### src/rtl/alu_core.sv
// alu_core: 6502-style ALU stage; computes the strobed operation and captures it in ADD with ACR/AVR/HC.
// Ports: clk, reset (sync, active-high), a_in/b_in operands, I_ADDC carry/shift-in,
//   SUMS/ANDS/EORS/ORS/SRS op strobes (priority SUMS > SRS > ANDS > EORS > ORS),
//   DAA/DSA decimal qualifiers for SUMS, add_out hold register, ACR/AVR/HC registered flags.
// Optional macro: ALU_DECIMAL_EN enables same-cycle BCD correction of SUMS (WIDTH=8 only).
module alu_core #(
    parameter int WIDTH = 8
) (
    input  logic             clk,
    input  logic             reset,
    input  logic [WIDTH-1:0] a_in,
    input  logic [WIDTH-1:0] b_in,
    input  logic             I_ADDC,
    input  logic             SUMS,
    input  logic             ANDS,
    input  logic             EORS,
    input  logic             ORS,
    input  logic             SRS,
    input  logic             DAA,
    input  logic             DSA,
    output logic [WIDTH-1:0] add_out,
    output logic             ACR,
    output logic             AVR,
    output logic             HC
);
    logic [WIDTH:0]   s;
    logic [4:0]       n;
    logic             av;
    logic [WIDTH-1:0] sum_r;
    logic             sum_c;
    logic [WIDTH-1:0] nr;
    logic             nc;
    logic             en;
`ifdef ALU_DECIMAL_EN
    // lo is 9 bits so a +6 that overflows the byte still counts as "> 8'h99"
    logic [8:0]       lo;
    logic             hi_adj;
    logic [7:0]       daa_r;
    logic [7:0]       dsa_r;
`else
    logic             unused_dec;
    assign unused_dec = DAA ^ DSA;
`endif
    always_comb begin
        s     = {1'b0, a_in} + {1'b0, b_in} + {{WIDTH{1'b0}}, I_ADDC};
        n     = {1'b0, a_in[3:0]} + {1'b0, b_in[3:0]} + {4'b0, I_ADDC};
        av    = (a_in[WIDTH-1] == b_in[WIDTH-1]) && (s[WIDTH-1] != a_in[WIDTH-1]);
`ifdef ALU_DECIMAL_EN
        lo     = {1'b0, s[7:0]} + ((s[3:0] > 4'd9 || n[4]) ? 9'd6 : 9'd0);
        hi_adj = (lo > 9'h099) || s[8];
        daa_r  = lo[7:0] + (hi_adj ? 8'h60 : 8'h00);
        dsa_r  = s[7:0] - (n[4] ? 8'h00 : 8'h06) - (s[8] ? 8'h00 : 8'h60);
        // DAA and DSA together fall back to a plain binary add
        sum_r  = (DAA && !DSA) ? daa_r : (DSA && !DAA) ? dsa_r : s[WIDTH-1:0];
        sum_c  = (DAA && !DSA) ? hi_adj : s[WIDTH];
`else
        sum_r  = s[WIDTH-1:0];
        sum_c  = s[WIDTH];
`endif
        nr = SUMS ? sum_r : SRS ? {I_ADDC, a_in[WIDTH-1:1]} : ANDS ? (a_in & b_in) :
             EORS ? (a_in ^ b_in) : (a_in | b_in);
        nc = SUMS ? sum_c : SRS ? a_in[0] : 1'b0;
        en = SUMS | SRS | ANDS | EORS | ORS;
    end
    always_ff @(posedge clk) begin
        if (reset) begin
            add_out <= '0;
            ACR     <= 1'b0;
            AVR     <= 1'b0;
            HC      <= 1'b0;
        end else if (en) begin
            add_out <= nr;
            ACR     <= nc;
            AVR     <= SUMS & av;
            HC      <= SUMS & n[4];
        end
    end
endmodule

### config.mk
export PLATFORM = asap7
export DESIGN_NAME = alu_core
export DESIGN_NICKNAME = d
export VERILOG_FILES = /design/src/rtl/alu_core.sv
export SDC_FILE = /design/constraint.sdc
export NUM_CORES = 1
export LEC_CHECK = 0
export ABC_AREA = 1
export BUFFER_PORTS_ARGS = -buffer_cell BUFx2_ASAP7_75t_R
export CAP_MARGIN = 10
export CORE_ASPECT_RATIO = 1.75
export CORE_MARGIN = 2
export CORE_UTILIZATION = 37
export CORNER = BC
export CTS_CLUSTER_SIZE = 10
export DETAILED_ROUTE_END_ITERATION = 7
export GPL_ROUTABILITY_DRIVEN = 1
export GPL_TIMING_DRIVEN = 0
export SLEW_MARGIN = 5
export SYNTH_ARGS = -nofsm -noshare
export SYNTH_HDL_FRONTEND = slang
export SYNTH_SLANG_ARGS = --single-unit
### constraint.sdc
# times in ps, capacitances in fF
create_clock -name clk -period 180 [get_ports clk]
set_clock_uncertainty 10 [all_clocks]
set_input_delay 18 -clock clk [delete_from_list [all_inputs] [get_ports clk]]
set_output_delay 18 -clock clk [all_outputs]
set_load 2 [all_outputs]
### asap7_excerpts/config.mk
# From asap7/config.mk (excerpt)
# A value set with ?= is a default, which the design's own settings replace.
export DONT_USE_CELLS          = *x1p*_ASAP7* *xp*_ASAP7*
export DONT_USE_CELLS          += SDF* ICG*
export IO_PLACER_H             ?= M4
export IO_PLACER_V             ?= M5
export MIN_ROUTING_LAYER       ?= M2
export MIN_CLK_ROUTING_LAYER   ?= M4
export MAX_ROUTING_LAYER       ?= M7
### asap7_excerpts/tech.lef
# From asap7/lef/asap7_tech_1x_201209.lef (excerpt)
LAYER M2
  TYPE ROUTING ;
  DIRECTION HORIZONTAL ;
  WIDTH 0.018 ;
  PITCH 0.045 0.036 ;
END M2
LAYER M3
  TYPE ROUTING ;
  DIRECTION VERTICAL ;
  PITCH 0.036 ;
  WIDTH 0.018 ;
END M3
LAYER M4
  TYPE ROUTING ;
  DIRECTION HORIZONTAL ;
  PITCH 0.048 ;
  WIDTH 0.024 ;
END M4
LAYER M5
  TYPE ROUTING ;
  DIRECTION VERTICAL ;
  PITCH 0.048 ;
  WIDTH 0.024 ;
END M5
LAYER M6
  TYPE ROUTING ;
  DIRECTION HORIZONTAL ;
  PITCH 0.064 ;
  WIDTH 0.032 ;
END M6
LAYER M7
  TYPE ROUTING ;
  DIRECTION VERTICAL ;
  PITCH 0.064 ;
  WIDTH 0.032 ;
  TYPE ROUTING ;
  DIRECTION VERTICAL ;
END M7
# From asap7/lef/asap7sc7p5t_28_R_1x_220121a.lef (excerpt)
SITE asap7sc7p5t
  CLASS CORE ;
  SIZE 0.054 BY 0.270 ;
END asap7sc7p5t
### asap7_excerpts/setRC.tcl
# From asap7/setRC.tcl (excerpt)
# Resistance in kohm and capacitance in fF, per um of wire. Final timing uses extracted values instead.
set_layer_rc -layer M2 -resistance 4.62311E-02 -capacitance 1.84542E-01
set_layer_rc -layer M3 -resistance 3.63251E-02 -capacitance 1.53955E-01
set_layer_rc -layer M4 -resistance 2.03083E-02 -capacitance 1.89434E-01
set_layer_rc -layer M5 -resistance 1.93005E-02 -capacitance 1.71593E-01
set_layer_rc -layer M6 -resistance 1.18619E-02 -capacitance 1.76146E-01
set_layer_rc -layer M7 -resistance 1.25311E-02 -capacitance 1.47030E-01
set_wire_rc -signal -resistance 3.23151E-02 -capacitance 1.73323E-01
set_wire_rc -clock -resistance 5.13971E-02 -capacitance 1.44549E-01
### asap7_excerpts/cells.lib
/* An excerpt, not the whole library; the values are those that the flow read. Cells: for some kinds
   of gate, the type with the most total area after synthesis (run 1). It also covers part of the
   worst setup path after layout (run 1). Some of that path's arcs have their delay table, with only
   the index points near the path's slews and loads. Where several tables fit an arc's edges, the
   slowest sets its delay; tables that set no delay on this path are left out. The other tables are
   samples, cut to their first index points. Units and nominal conditions, the same in each file,
   are given once. Everything else is left out. */
/* asap7/lib/NLDM/asap7sc7p5t_AO_RVT_FF_nldm_211120.lib.gz */
library (asap7sc7p5t_AO_RVT_FF_nldm_211120) {
  delay_model : table_lookup;
  capacitive_load_unit (1,ff);
  leakage_power_unit : "1pW";
  time_unit : "1ps";
  voltage_unit : "1V";
  nom_temperature : 0;
  nom_voltage : 0.77;
  operating_conditions (PVT_0P77V_0C) {
    process : 1;
    temperature : 0;
    voltage : 0.77;
  }
  power_lut_template (power_template_7x7_x1) {
    variable_1 : input_transition_time;
    variable_2 : total_output_net_capacitance;
  }
  cell (AOI21x1_ASAP7_75t_R) {
    area : 0.11664;
    leakage_power () {
      value : 80.7926;
    }
    pin (Y) {
      direction : output;
      function : "(!A1 * !B) + (!A2 * !B)";
      internal_power () {
        related_pin : "B";
        when : "(!A1 * !A2)";
        rise_power (power_template_7x7_x1) {
          index_1 ("5, 10, 20");
          index_2 ("0.36, 0.72");
          values ( \
            "0.3248, 0.329582", \
            "0.319334, 0.321987", \
            "0.323579, 0.324528" \
          );
        }
      }
    }
    pin (A1) {
      direction : input;
      capacitance : 1.23979;
    }
    pin (A2) {
      direction : input;
      capacitance : 1.08977;
    }
    pin (B) {
      direction : input;
      capacitance : 1.24162;
    }
  }
}
/* asap7/lib/NLDM/asap7sc7p5t_INVBUF_RVT_FF_nldm_220122.lib.gz */
library (asap7sc7p5t_INVBUF_RVT_FF_nldm_211120) {
  lu_table_template (delay_template_7x7_x1) {
    variable_1 : input_net_transition;
    variable_2 : total_output_net_capacitance;
  }
  cell (BUFx2_ASAP7_75t_R) {
    area : 0.0729;
    pin (Y) {
      direction : output;
      function : "A";
      timing () {
        related_pin : "A";
        timing_sense : positive_unate;
        timing_type : combinational;
        cell_fall (delay_template_7x7_x1) {
          index_1 ("5, 10");
          index_2 ("2.88, 5.76, 11.52");
          values ( \
            "15.6055, 19.421, 26.363", \
            "17.2451, 21.0313, 27.9712" \
          );
        }
      }
    }
    pin (A) {
      direction : input;
      capacitance : 0.577042;
    }
  }
  cell (INVx1_ASAP7_75t_R) {
    area : 0.04374;
    pin (Y) {
      direction : output;
      function : "!A";
      timing () {
        related_pin : "A";
        timing_sense : negative_unate;
        timing_type : combinational;
        cell_fall (delay_template_7x7_x1) {
          index_1 ("20, 40");
          index_2 ("0.72, 1.44, 2.88, 5.76");
          values ( \
            "7.4414, 10.1602, 14.3589, 21.2492", \
            "9.35102, 13.0167, 18.6943, 27.2499" \
          );
        }
      }
    }
    pin (A) {
      direction : input;
      capacitance : 0.683716;
    }
  }
}
/* asap7/lib/NLDM/asap7sc7p5t_OA_RVT_FF_nldm_211120.lib.gz */
library (asap7sc7p5t_OA_RVT_FF_nldm_211120) {
  cell (OAI21x1_ASAP7_75t_R) {
    area : 0.11664;
    leakage_power () {
      value : 91.5746;
    }
    pin (Y) {
      direction : output;
      function : "(!A1 * !A2) + (!B)";
    }
    pin (A1) {
      direction : input;
      capacitance : 1.23921;
    }
    pin (A2) {
      direction : input;
      capacitance : 1.07892;
    }
    pin (B) {
      direction : input;
      capacitance : 1.37889;
    }
  }
}
/* asap7/lib/NLDM/asap7sc7p5t_SIMPLE_RVT_FF_nldm_211120.lib.gz */
library (asap7sc7p5t_SIMPLE_RVT_FF_nldm_250407) {
  lu_table_template (delay_template_7x7) {
    variable_1 : input_net_transition;
    variable_2 : total_output_net_capacitance;
  }
  cell (FAx1_ASAP7_75t_R) {
    area : 0.20412;
    pin (CON) {
      direction : output;
      function : "(!A * !B) + (!A * !CI) + (!B * !CI)";
      timing () {
        related_pin : "B";
        timing_sense : negative_unate;
        timing_type : combinational;
        when : "(!A * CI)";
        cell_rise (delay_template_7x7) {
          index_1 ("10, 20, 40");
          index_2 ("0.72, 1.44, 2.88");
          values ( \
            "16.3148, 20.2073, 27.7432", \
            "19.2649, 23.1567, 30.7468", \
            "24.4961, 29.095, 36.9912" \
          );
        }
      }
    }
    pin (SN) {
      direction : output;
      function : "(A * B * !CI) + (A * !B * CI) + (!A * B * CI) + (!A * !B * !CI)";
    }
    pin (A) {
      direction : input;
      capacitance : 2.04328;
    }
    pin (B) {
      direction : input;
      capacitance : 2.24198;
    }
    pin (CI) {
      direction : input;
      capacitance : 1.65129;
    }
  }
  cell (NAND2x1_ASAP7_75t_R) {
    area : 0.08748;
    pin (Y) {
      direction : output;
      function : "(!A) + (!B)";
      timing () {
        related_pin : "B";
        timing_sense : negative_unate;
        timing_type : combinational;
        cell_rise (delay_template_7x7) {
          index_1 ("5, 10, 20, 40");
          index_2 ("0.72, 1.44, 2.88");
          values ( \
            "6.22961, 8.31209, 12.2772", \
            "7.80387, 9.91639, 13.8902", \
            "10.0462, 12.84, 17.2648", \
            "13.3297, 16.99, 22.7989" \
          );
        }
      }
    }
    pin (A) {
      direction : input;
      capacitance : 1.07898;
    }
    pin (B) {
      direction : input;
      capacitance : 1.08055;
    }
  }
  cell (NOR2x1_ASAP7_75t_R) {
    area : 0.08748;
    pin (Y) {
      direction : output;
      function : "(!A * !B)";
      timing () {
        related_pin : "B";
        timing_sense : negative_unate;
        timing_type : combinational;
        cell_fall (delay_template_7x7) {
          index_1 ("10, 20, 40");
          index_2 ("0.72, 1.44");
          values ( \
            "7.09374, 9.07232", \
            "8.81029, 11.4265", \
            "11.1162, 14.5169" \
          );
        }
      }
    }
    pin (A) {
      direction : input;
      capacitance : 1.08944;
    }
    pin (B) {
      direction : input;
      capacitance : 1.10419;
    }
  }
}
/* asap7/lib/NLDM/asap7sc7p5t_SEQ_RVT_FF_nldm_220123.lib */
library (asap7sc7p5t_SEQ_RVT_FF_nldm_220123) {
  power_lut_template (passive_power_template_7x1) {
    variable_1 : input_transition_time;
  }
  cell (DFFHQNx1_ASAP7_75t_R) {
    area : 0.2916;
    leakage_power () {
      value : 150.698;
    }
    pin (QN) {
      direction : output;
      function : "IQN";
    }
    pin (CLK) {
      direction : input;
      capacitance : 0.52201;
      internal_power () {
        when : "(!D * !QN)";
        fall_power (passive_power_template_7x1) {
          index_1 ("5, 10");
          values ( \
            "0.729938, 0.724046" \
          );
        }
      }
    }
    pin (D) {
      direction : input;
      capacitance : 0.62135;
    }
    ff (IQN,IQNN) {
      clocked_on : "CLK";
      next_state : "!D";
    }
  }
}
# == Cells and area after synthesis (run 1), for the excerpt's cell types ==
# synth_cells_by_type
lib_cell,n,total_area_um2
DFFHQNx1,11,3.208
AOI21x1,24,2.799
OAI21x1,16,1.866
NAND2x1,20,1.750
INVx1,33,1.443
NOR2x1,6,0.525
FAx1,2,0.408
BUFx2,1,0.073
types not in the excerpt (21),69,7.611
total,182,19.683

# == Slew, load and delay along the final worst setup path (run 1) ==
# With extracted wires. A load is pins plus wire; the timer also models wire resistance, so a delay can differ from the table's value at that load.
# layout_launch
path_kind,input-to-reg
port_arrival_ps,18.0
# layout_path_arcs
lib_cell,pins,edge_in_out,input_wire_delay_ps,in_slew_ps,output_load_fF,arc_delay_ps
BUFx2,A->Y,fall->fall,0.1,0.2,3.05,14.2
FAx1,B->CON,fall->rise,0.2,11.1,0.80,17.1
INVx1,A->Y,rise->fall,0.1,25.6,3.16,16.2
FAx1,CI->CON,fall->rise,0.2,21.4,1.88,24.6
INVx1,A->Y,rise->fall,0.0,37.5,1.10,11.0
NAND2x1,A->Y,fall->rise,0.1,13.7,5.21,22.3
NOR2x1,B->Y,rise->fall,1.2,37.9,1.15,12.8
NAND2x1,B->Y,fall->rise,0.1,14.7,2.66,14.7
AOI21x1,A1->Y,rise->fall,0.2,21.5,1.27,11.4
OAI21x1,A1->Y,fall->rise,0.1,13.6,1.16,11.3
AOI21x1,A2->Y,rise->fall,0.1,13.9,0.69,7.4
# layout_capture
arrival_ps,183.2
required_time_ps,198.1
slack_ps,14.9

==> flow_results.org, run 1 <==
** Run status
- The flow ran to the end, and the final reports show no timing, DRC or antenna violations.

** Synthesis
- Share of the yosys chip area belonging to registers :: 0.163
- In this run the cell area of the synthesized design comes to 19.7 µm².
- Each instance of the synthesized netlist takes up on average 0.108 µm².
- For this run, the number of Yosys warnings is 1.
- Synthesis produced a netlist whose cell count is 182.
- Synth Register Bits :: 11
- The synthesized netlist contains 29 unique library cells.
- Syn Nets :: 210

** Final layout
- Proportion of layout cells with a drive suffix above 1 :: 0.339
- Final standard cell area without fillers :: 24.6 µm²
- Storage element area :: 3.21 µm²
- 0 antenna diodes ended up in the layout.
- The finished layout holds 291 standard cells, fillers aside.
- Measured on the finished design, the core utilization comes to 0.477.
- Compared with the post-synthesis result, the final layout area differs by 24.8%.
- After filler insertion, the fill cell instance count of the layout stands at 321.
- NumNets Final :: 250
- Area taken by multi-input logic gates :: 14.3 µm²

** Setup path
- The worst setup path is launched from an input port.
- Type of the worst setup path :: input port to register
- CP endpoint kind :: register
- Data on the critical path is required at its endpoint by 198 ps.
- Biggest fanout along the worst timing path :: 4
- For the worst setup path, the data arrival time is 183 ps.

** Detailed routing
- Final WL :: 437 µm
- Before antenna repair, the detailed router went through 2 iterations.
- ANT nets after route :: 0
- Routed wire per std cell :: 1.50 µm
- After detailed routing, the number of vias per cell comes to 5.44.
- DRT iter0 DRCs :: 18
- Remaining design rule violation count :: 0
- Via count :: 1582

** Floorplanning
- In this run the horizontal extent of the chip is 9.51 µm.
- Top-level I/O count :: 37
- Die ar. :: 130 µm²
- Effective utilization at floorplan :: 0.382
- Measured along the y axis, the die boundary spans 13.6 µm.
- Number of rows created at floorplan :: 35
- Standard cell core area :: 51.5 µm²

** Timing
- Headroom to the max-slew limit came out at 0.822.
- The clock period could shrink to 165 ps.
- The count of pins over their slew limit came to 0.
- # setup viols final :: 0
- In the finished design, the share of the clock period the worst path needs comes to 0.917.
- Setup total negative slack on the finished layout was measured at 0 ps.
- Post-route worst hold slack :: 5.15 ps
- Fin. Hold Viols :: 0
- Setup repair after global routing left no endpoint under its margin.
- Final worst slack :: 14.9 ps
- Slew at the pin with the worst max-slew slack :: 57.0 ps
- Derived from the worst setup path, the maximum achievable clock frequency is 6060 MHz.

** Power and ir drop
- Power density over the cells :: 13800 nW/µm²
- Power comes to 339 µW.
- For this design the static power due to leakage is 13.4 nW.
- Across the VDD grid, the largest voltage drop is 0.00494 V.

** Min path
- Hold Path Class :: input port to register

** Clock tree
- The number of clock buffers added by TritonCTS is 3.
- For the worst-skew pair, the clock arrives at the later sink with an insertion delay of 29 ps.
- Clock input transition at the sequential cells of the worst setup and hold paths :: 15 ps
- H-tree levels :: 1
- Number of sinks driven by the clock tree :: 11
- Maximum count of clock buffers along a single path :: 2
- The cell sitting at the root of the clock tree is a BUFx2.
- TritonCTS built the clock tree.
- Post-cts gate resize count :: 0

** GRT
- Maximum number of pins on one net before global-route repair :: 11
- GRT Residual Overflow :: 0
- Global-route wire length before repair :: 723 µm
- Across every metal layer, demand over resource in global routing totals 0.0427.
- Vias in the first global route :: 1536

** Placed design
- After detailed placement, the total cell area comes to 24.1 µm².
- Buffers placed on the I/O ports in this run total 33.
- HPWL after DPL :: 392 µm
- Weighted congestion reported at the end of routability-driven placement :: 0.501
- After detailed placement, the design holds a cell count of 285.
- Post-Place Setup Slack :: -24.2 ps

** Job
- Max-cap violations in this run came to 0.
==> per-layer routing <==
layer | vias up | wire, µm | GRT usage | share of wire
M5 | 0 | 28 | 0.0207 | 0.064
M2 | 821 | 150 | 0.0769 | 0.34
M6 | 0 | 0 | 0 | 0
M3 | 57 | 232 | 0.0977 | 0.53
M1 | 680 | - | - | -
M7 | - | 0 | 0 | 0
M4 | 24 | 26 | 0.00950 | 0.059
==> layout by cell type (no fill, tap or decap), types with 2 or more instances in the layout <==
master,n
XOR2x2,5
DFFHQNx1,11
AND2x2,7
NAND2x1,20
AOI211x1,2
INVx1,33
NOR3x1,2
BUFx2,40
NOR2x1,6
AOI22x1,2
AO21x1,24
OA21x2,10
OR2x2,4
OAI21x1,16
FAx1,2
AOI21x1,24
==> final cells by class <==
type                       instances  area share
sequential                        11       0.131
clock buffer                       4      0.0119
buffer                             5      0.0279
multi-input combinational        132       0.580
timing repair buffer              35       0.104
tap                               70      0.0831
inverter                          34      0.0623
==> path summary, 6_finish.rpt <==
| path | start | to | slack (ps) | depth (start not counted) |
|---|---|---|---|---|
| min | reset | add_out[7]$_SDFFE_PP0P_ | 5 | 4 |
| min reg2reg | add_out[2]$_SDFFE_PP0P_ | add_out[2]$_SDFFE_PP0P_ | 33 | 1 |
| max reg2reg | add_out[1]$_SDFFE_PP0P_ | add_out[1]$_SDFFE_PP0P_ | 96 | 2 |
| max | b_in[0] | add_out[6]$_SDFFE_PP0P_ | 15 | 11 |
==> worst max-delay path, cell delays in order <==
cell	delay, ps
BUFx2	14
FAx1	17
INVx1	16
FAx1	25
INVx1	11
NAND2x1	22
NOR2x1	13
NAND2x1	15
AOI21x1	11
OAI21x1	11
AOI21x1	7
==> registers in the layout, indices dropped and copies added, names as in the netlist <==
name,count
ACR,1
HC,1
add_out,8
AVR,1
==> cell usage after synthesis <==
cell type   n  area, µm²
BUFx5       1      0.117
BUFx2       1     0.0729
AND2x2      7      0.612
OAI22x1     1      0.146
INVx4       1     0.0875
OR4x1       1      0.102
AO221x2     1      0.160
BUFx3       1     0.0875
OAI21x1    16       1.87
MAJx2       1      0.131
AO21x2      1      0.102
AND3x1      1     0.0875
NAND2x1    20       1.75
AOI21x1    24       2.80
AOI22x1     2      0.292
DFFHQNx1   11       3.21
INVx1      33       1.44
BUFx12f     1      0.262
AOI221x1    1      0.204
OR2x2       4      0.350
OR5x2       1      0.131
FAx1        2      0.408
OA21x2     10       1.02
NOR3x1      2      0.321
BUFx6f      1      0.146
XOR2x2      5      0.802
NOR2x1      6      0.525
AOI211x1    2      0.350
AO21x1     24       2.10
==> power by group <==
part / leakage (nW) / internal, mW / switching, mW
Sequential: 1.77 / 0.102 / 0.00390
Combinational: 11.4 / 0.0743 / 0.0977
Clock: 0.174 / 0.0295 / 0.0313
Total: 13.4 / 0.206 / 0.133
==> kinds of logic (layout without fill, tap and decap cells) <==
logic type | Yosys count | in the layout | share of synthesized area
AND/OR/NAND/NOR | 42 | 42 | 0.197
buffers and inverters | 39 | 78 | 0.113
XOR/XNOR | 5 | 5 | 0.0407
AO/OA/AOI/OAI | 82 | 82 | 0.459
flip-flops | 11 | 11 | 0.163
adder cells (fa/ha/maj) | 3 | 3 | 0.0274
==> timing repair <==
action                                 CTS  global route
setup buffers                            0             0
endpoints found under the hold margin    2             0
hold buffers                             2             0
Power figures use the tool's default switching activity.
==> inputs of run 2 (changes only) <==
==> constraint.sdc (replaced) <==
# times in ps, capacitances in fF
create_clock -name clk -period 180 [get_ports clk]
set_clock_uncertainty 10 [all_clocks]
set_input_delay 36 -clock clk [delete_from_list [all_inputs] [get_ports clk]]
set_output_delay 36 -clock clk [all_outputs]
set_load 2 [all_outputs]
==> run 2 against run 1 <==
Sequential share of layout area about the same. Highest routed layer unchanged. Critical path type unchanged. Register-to-register slack about the same. Via count is 2.1% higher. Critical endpoint unchanged. Die area unchanged. Worst hold slack better by 6.0 ps. Routed wire length grew 6.4%.
==> flow_results.org, run 2 (synthesis gave the netlist of run 1 again) <==
** Placed design
- Post-Place Setup Slack :: -40.6 ps
- Number of input and output port buffers inserted :: 33
- The HPWL after detailed placement is 403 µm.
- The congestion estimate from routability-driven global placement came to 0.496.
- Counting tap cells, the placed design contains a total of 285 instances.
- Area post-placement :: 24.1 µm²

** Setup path
- Along the worst path, the maximum fanout reaches 4.
- In this run the critical register-to-register path is captured at add_out[1]$_SDFFE_PP0P_.
- For the worst setup path, the data required time is 198 ps.
- The most critical setup path has its startpoint at b_in[0].
- The worst register-to-register path begins at add_out[1]$_SDFFE_PP0P_.
- CP endpoint kind :: register
- Cells on worst reg2reg path :: 2
- Sort of element at the start of the critical path :: input port
- The setup path with the least slack is of type input port to register.
- In this run the register-to-register setup slack is 94 ps.
- Data arrival, critical path :: 190 ps

** Final layout
- Final standard cell area without fillers :: 24.7 µm²
- Storage element area :: 3.21 µm²
- Flip-flop count of the largest register, all copies and words added :: 8
- The library cells used most frequently in the layout, excluding fill and tap cells, are 38 x BUFx2, 33 x INVx1, 24 x AOI21x1, 24 x AO21x1, 19 x NAND2x1.
- After filler insertion, the fill cell instance count of the layout stands at 329.
- The multi-input combinational cells in the finished layout cover a total of 14.3 µm².
- Ranked by flip-flop count, first place goes to add_out.
- At the end of the flow the core is filled with cells to 0.478.
- In the final layout, the share of cells above drive strength 1 is 0.344.
- Relative area change from synthesis to final layout :: 25.3%
- Antenna Diode Count :: 0
- NumNets Final :: 250
- Most frequent standard cell in the layout excluding fill and tap cells :: BUFx2
- Count of non-filler cells in the finished layout :: 291

** Timing
- Post-route minimum period :: 172 ps
- Max-slew headroom :: 0.817
- Based on the critical path, the design can be clocked at up to 5800 MHz.
- RSZ-0062 raised after global routing :: no
- The final-report hold violation count was 0.
- Post-Route Setup TNS :: 0 ps
- # setup viols final :: 0
- Slew at the pin with the worst max-slew slack :: 58.7 ps
- The count of pins over their slew limit was 0.
- Final worst slack :: 7.60 ps
- Post-route worst hold slack :: 11.2 ps
- Of the available clock period, the critical path in the final layout requires 0.958.

** Job
- Maximum Capacitance Violations :: 0

** Power and ir drop
- Across the VDD grid, the largest voltage drop is 0.00570 V.
- Power density over the cells :: 13900 nW/µm²
- Static leakage power :: 13.5 nW
- Overall power consumption after layout is estimated at 342 µW.

** Clock tree
- The number of hold buffers added after CTS was 0.
- In this run the number of H-tree levels came out at 1.
- TritonCTS built the clock tree.
- Root buffer selected by CTS :: BUFx2
- Counting every sink on the clock net gives 11.
- The clock reaches the later pin of the worst-skew pair after 29 ps.
- Clock input transition at the sequential cells of the worst setup and hold paths :: 15 ps
- The number of clock buffers added by TritonCTS is 3.
- No sink is reached through more buffers than the 2 on the longest clock path.

** GRT
- Maximum number of pins on one net before global-route repair :: 11
- The number of global-route vias before repair is 1565.
- For this run, the total global-route usage over all layers was measured as 0.0455.
- The first global-routing pass estimated 758 µm of wire.
- GRT Residual Overflow :: 0

** Floorplanning
- Effective utilization at floorplan :: 0.382
- Number of rows created at floorplan :: 35
- Vertical extent of the die :: 13.6 µm
- The floorplan step defined a die boundary enclosing 130 µm².
- Top-level I/O count :: 37
- The total area inside the core boundary comes to 51.5 µm².
- In this run the horizontal extent of the chip is 9.51 µm.

** Detailed routing
- Via density per instance :: 5.55
- After detailed routing, the number of remaining DRC violations is 0.
- Drt pass-1 iters :: 2
- DRT iter0 DRCs :: 5
- The routed layout has 1616 vias.
- Final WL :: 465 µm
- The count of nets left with antenna violations once routing finished came out at 0.
- Routed wire per std cell :: 1.60 µm

** Min path
- Along the worst hold path, the cell count comes to 3.
- The worst hold path begins at reset.
- Endpoint with the worst hold slack :: add_out[7]$_SDFFE_PP0P_
- Hold Path Class :: input port to register

** Run status
- Outcome :: finished clean
## run 2: changes by cell type in the layout (fill, tap and decap cells not counted)
cell and change:
NAND2x1 -1, NAND2x2 +1, BUFx2 -2, BUFx3 +2
## run 2: area by class of cell
class | instances | area share
repair buffers | 35 | 0.105
inverters | 34 | 0.0621
flip-flops and latches | 11 | 0.130
clock buffers | 4 | 0.0118
plain buffers | 5 | 0.0278
multi-input cells | 132 | 0.581
well taps | 70 | 0.0828
## run 2: routing by layer
metal | wire length [µm] | vias up | GRT usage
M7 | 0 | - | 0
M6 | 0 | 0 | 0
M5 | 31 | 0 | 0.0239
M4 | 26 | 22 | 0.00823
M3 | 257 | 62 | 0.104
M2 | 149 | 852 | 0.0821
M1 | - | 680 | -
## run 2: timing repair
action,in CTS,in global routing
resized for setup,1,0
setup buffers,0,2
pin swaps,0,3
cloned,0,0
endpoints found under the setup margin,2,4
## run 2: critical path, stage by stage
cell and delay [ps]:
BUFx2 14, FAx1 17, INVx1 14, FAx1 22
INVx1 15, NAND2x2 17, NOR2x1 11, NAND2x1 14
AOI21x1 9, OAI21x1 11, AOI21x1 7
## run 2: worst max path at each step
stage	cells after the start	to
finish	11	add_out[6]$_SDFFE_PP0P_
global route	11	ACR$_SDFFE_PP0P_
CTS	11	ACR$_SDFFE_PP0P_
detailed placement	11	ACR$_SDFFE_PP0P_
global placement	11	ACR$_SDFFE_PP0P_
floorplan	10	ACR$_SDFFE_PP0P_
## run 2: report_power, final
| part | leakage (nW) | internal [mW] | switching [mW] |
|---|---|---|---|
| clock network | 0.174 | 0.0295 | 0.0308 |
| registers | 1.77 | 0.102 | 0.00400 |
| logic | 11.6 | 0.0756 | 0.0996 |
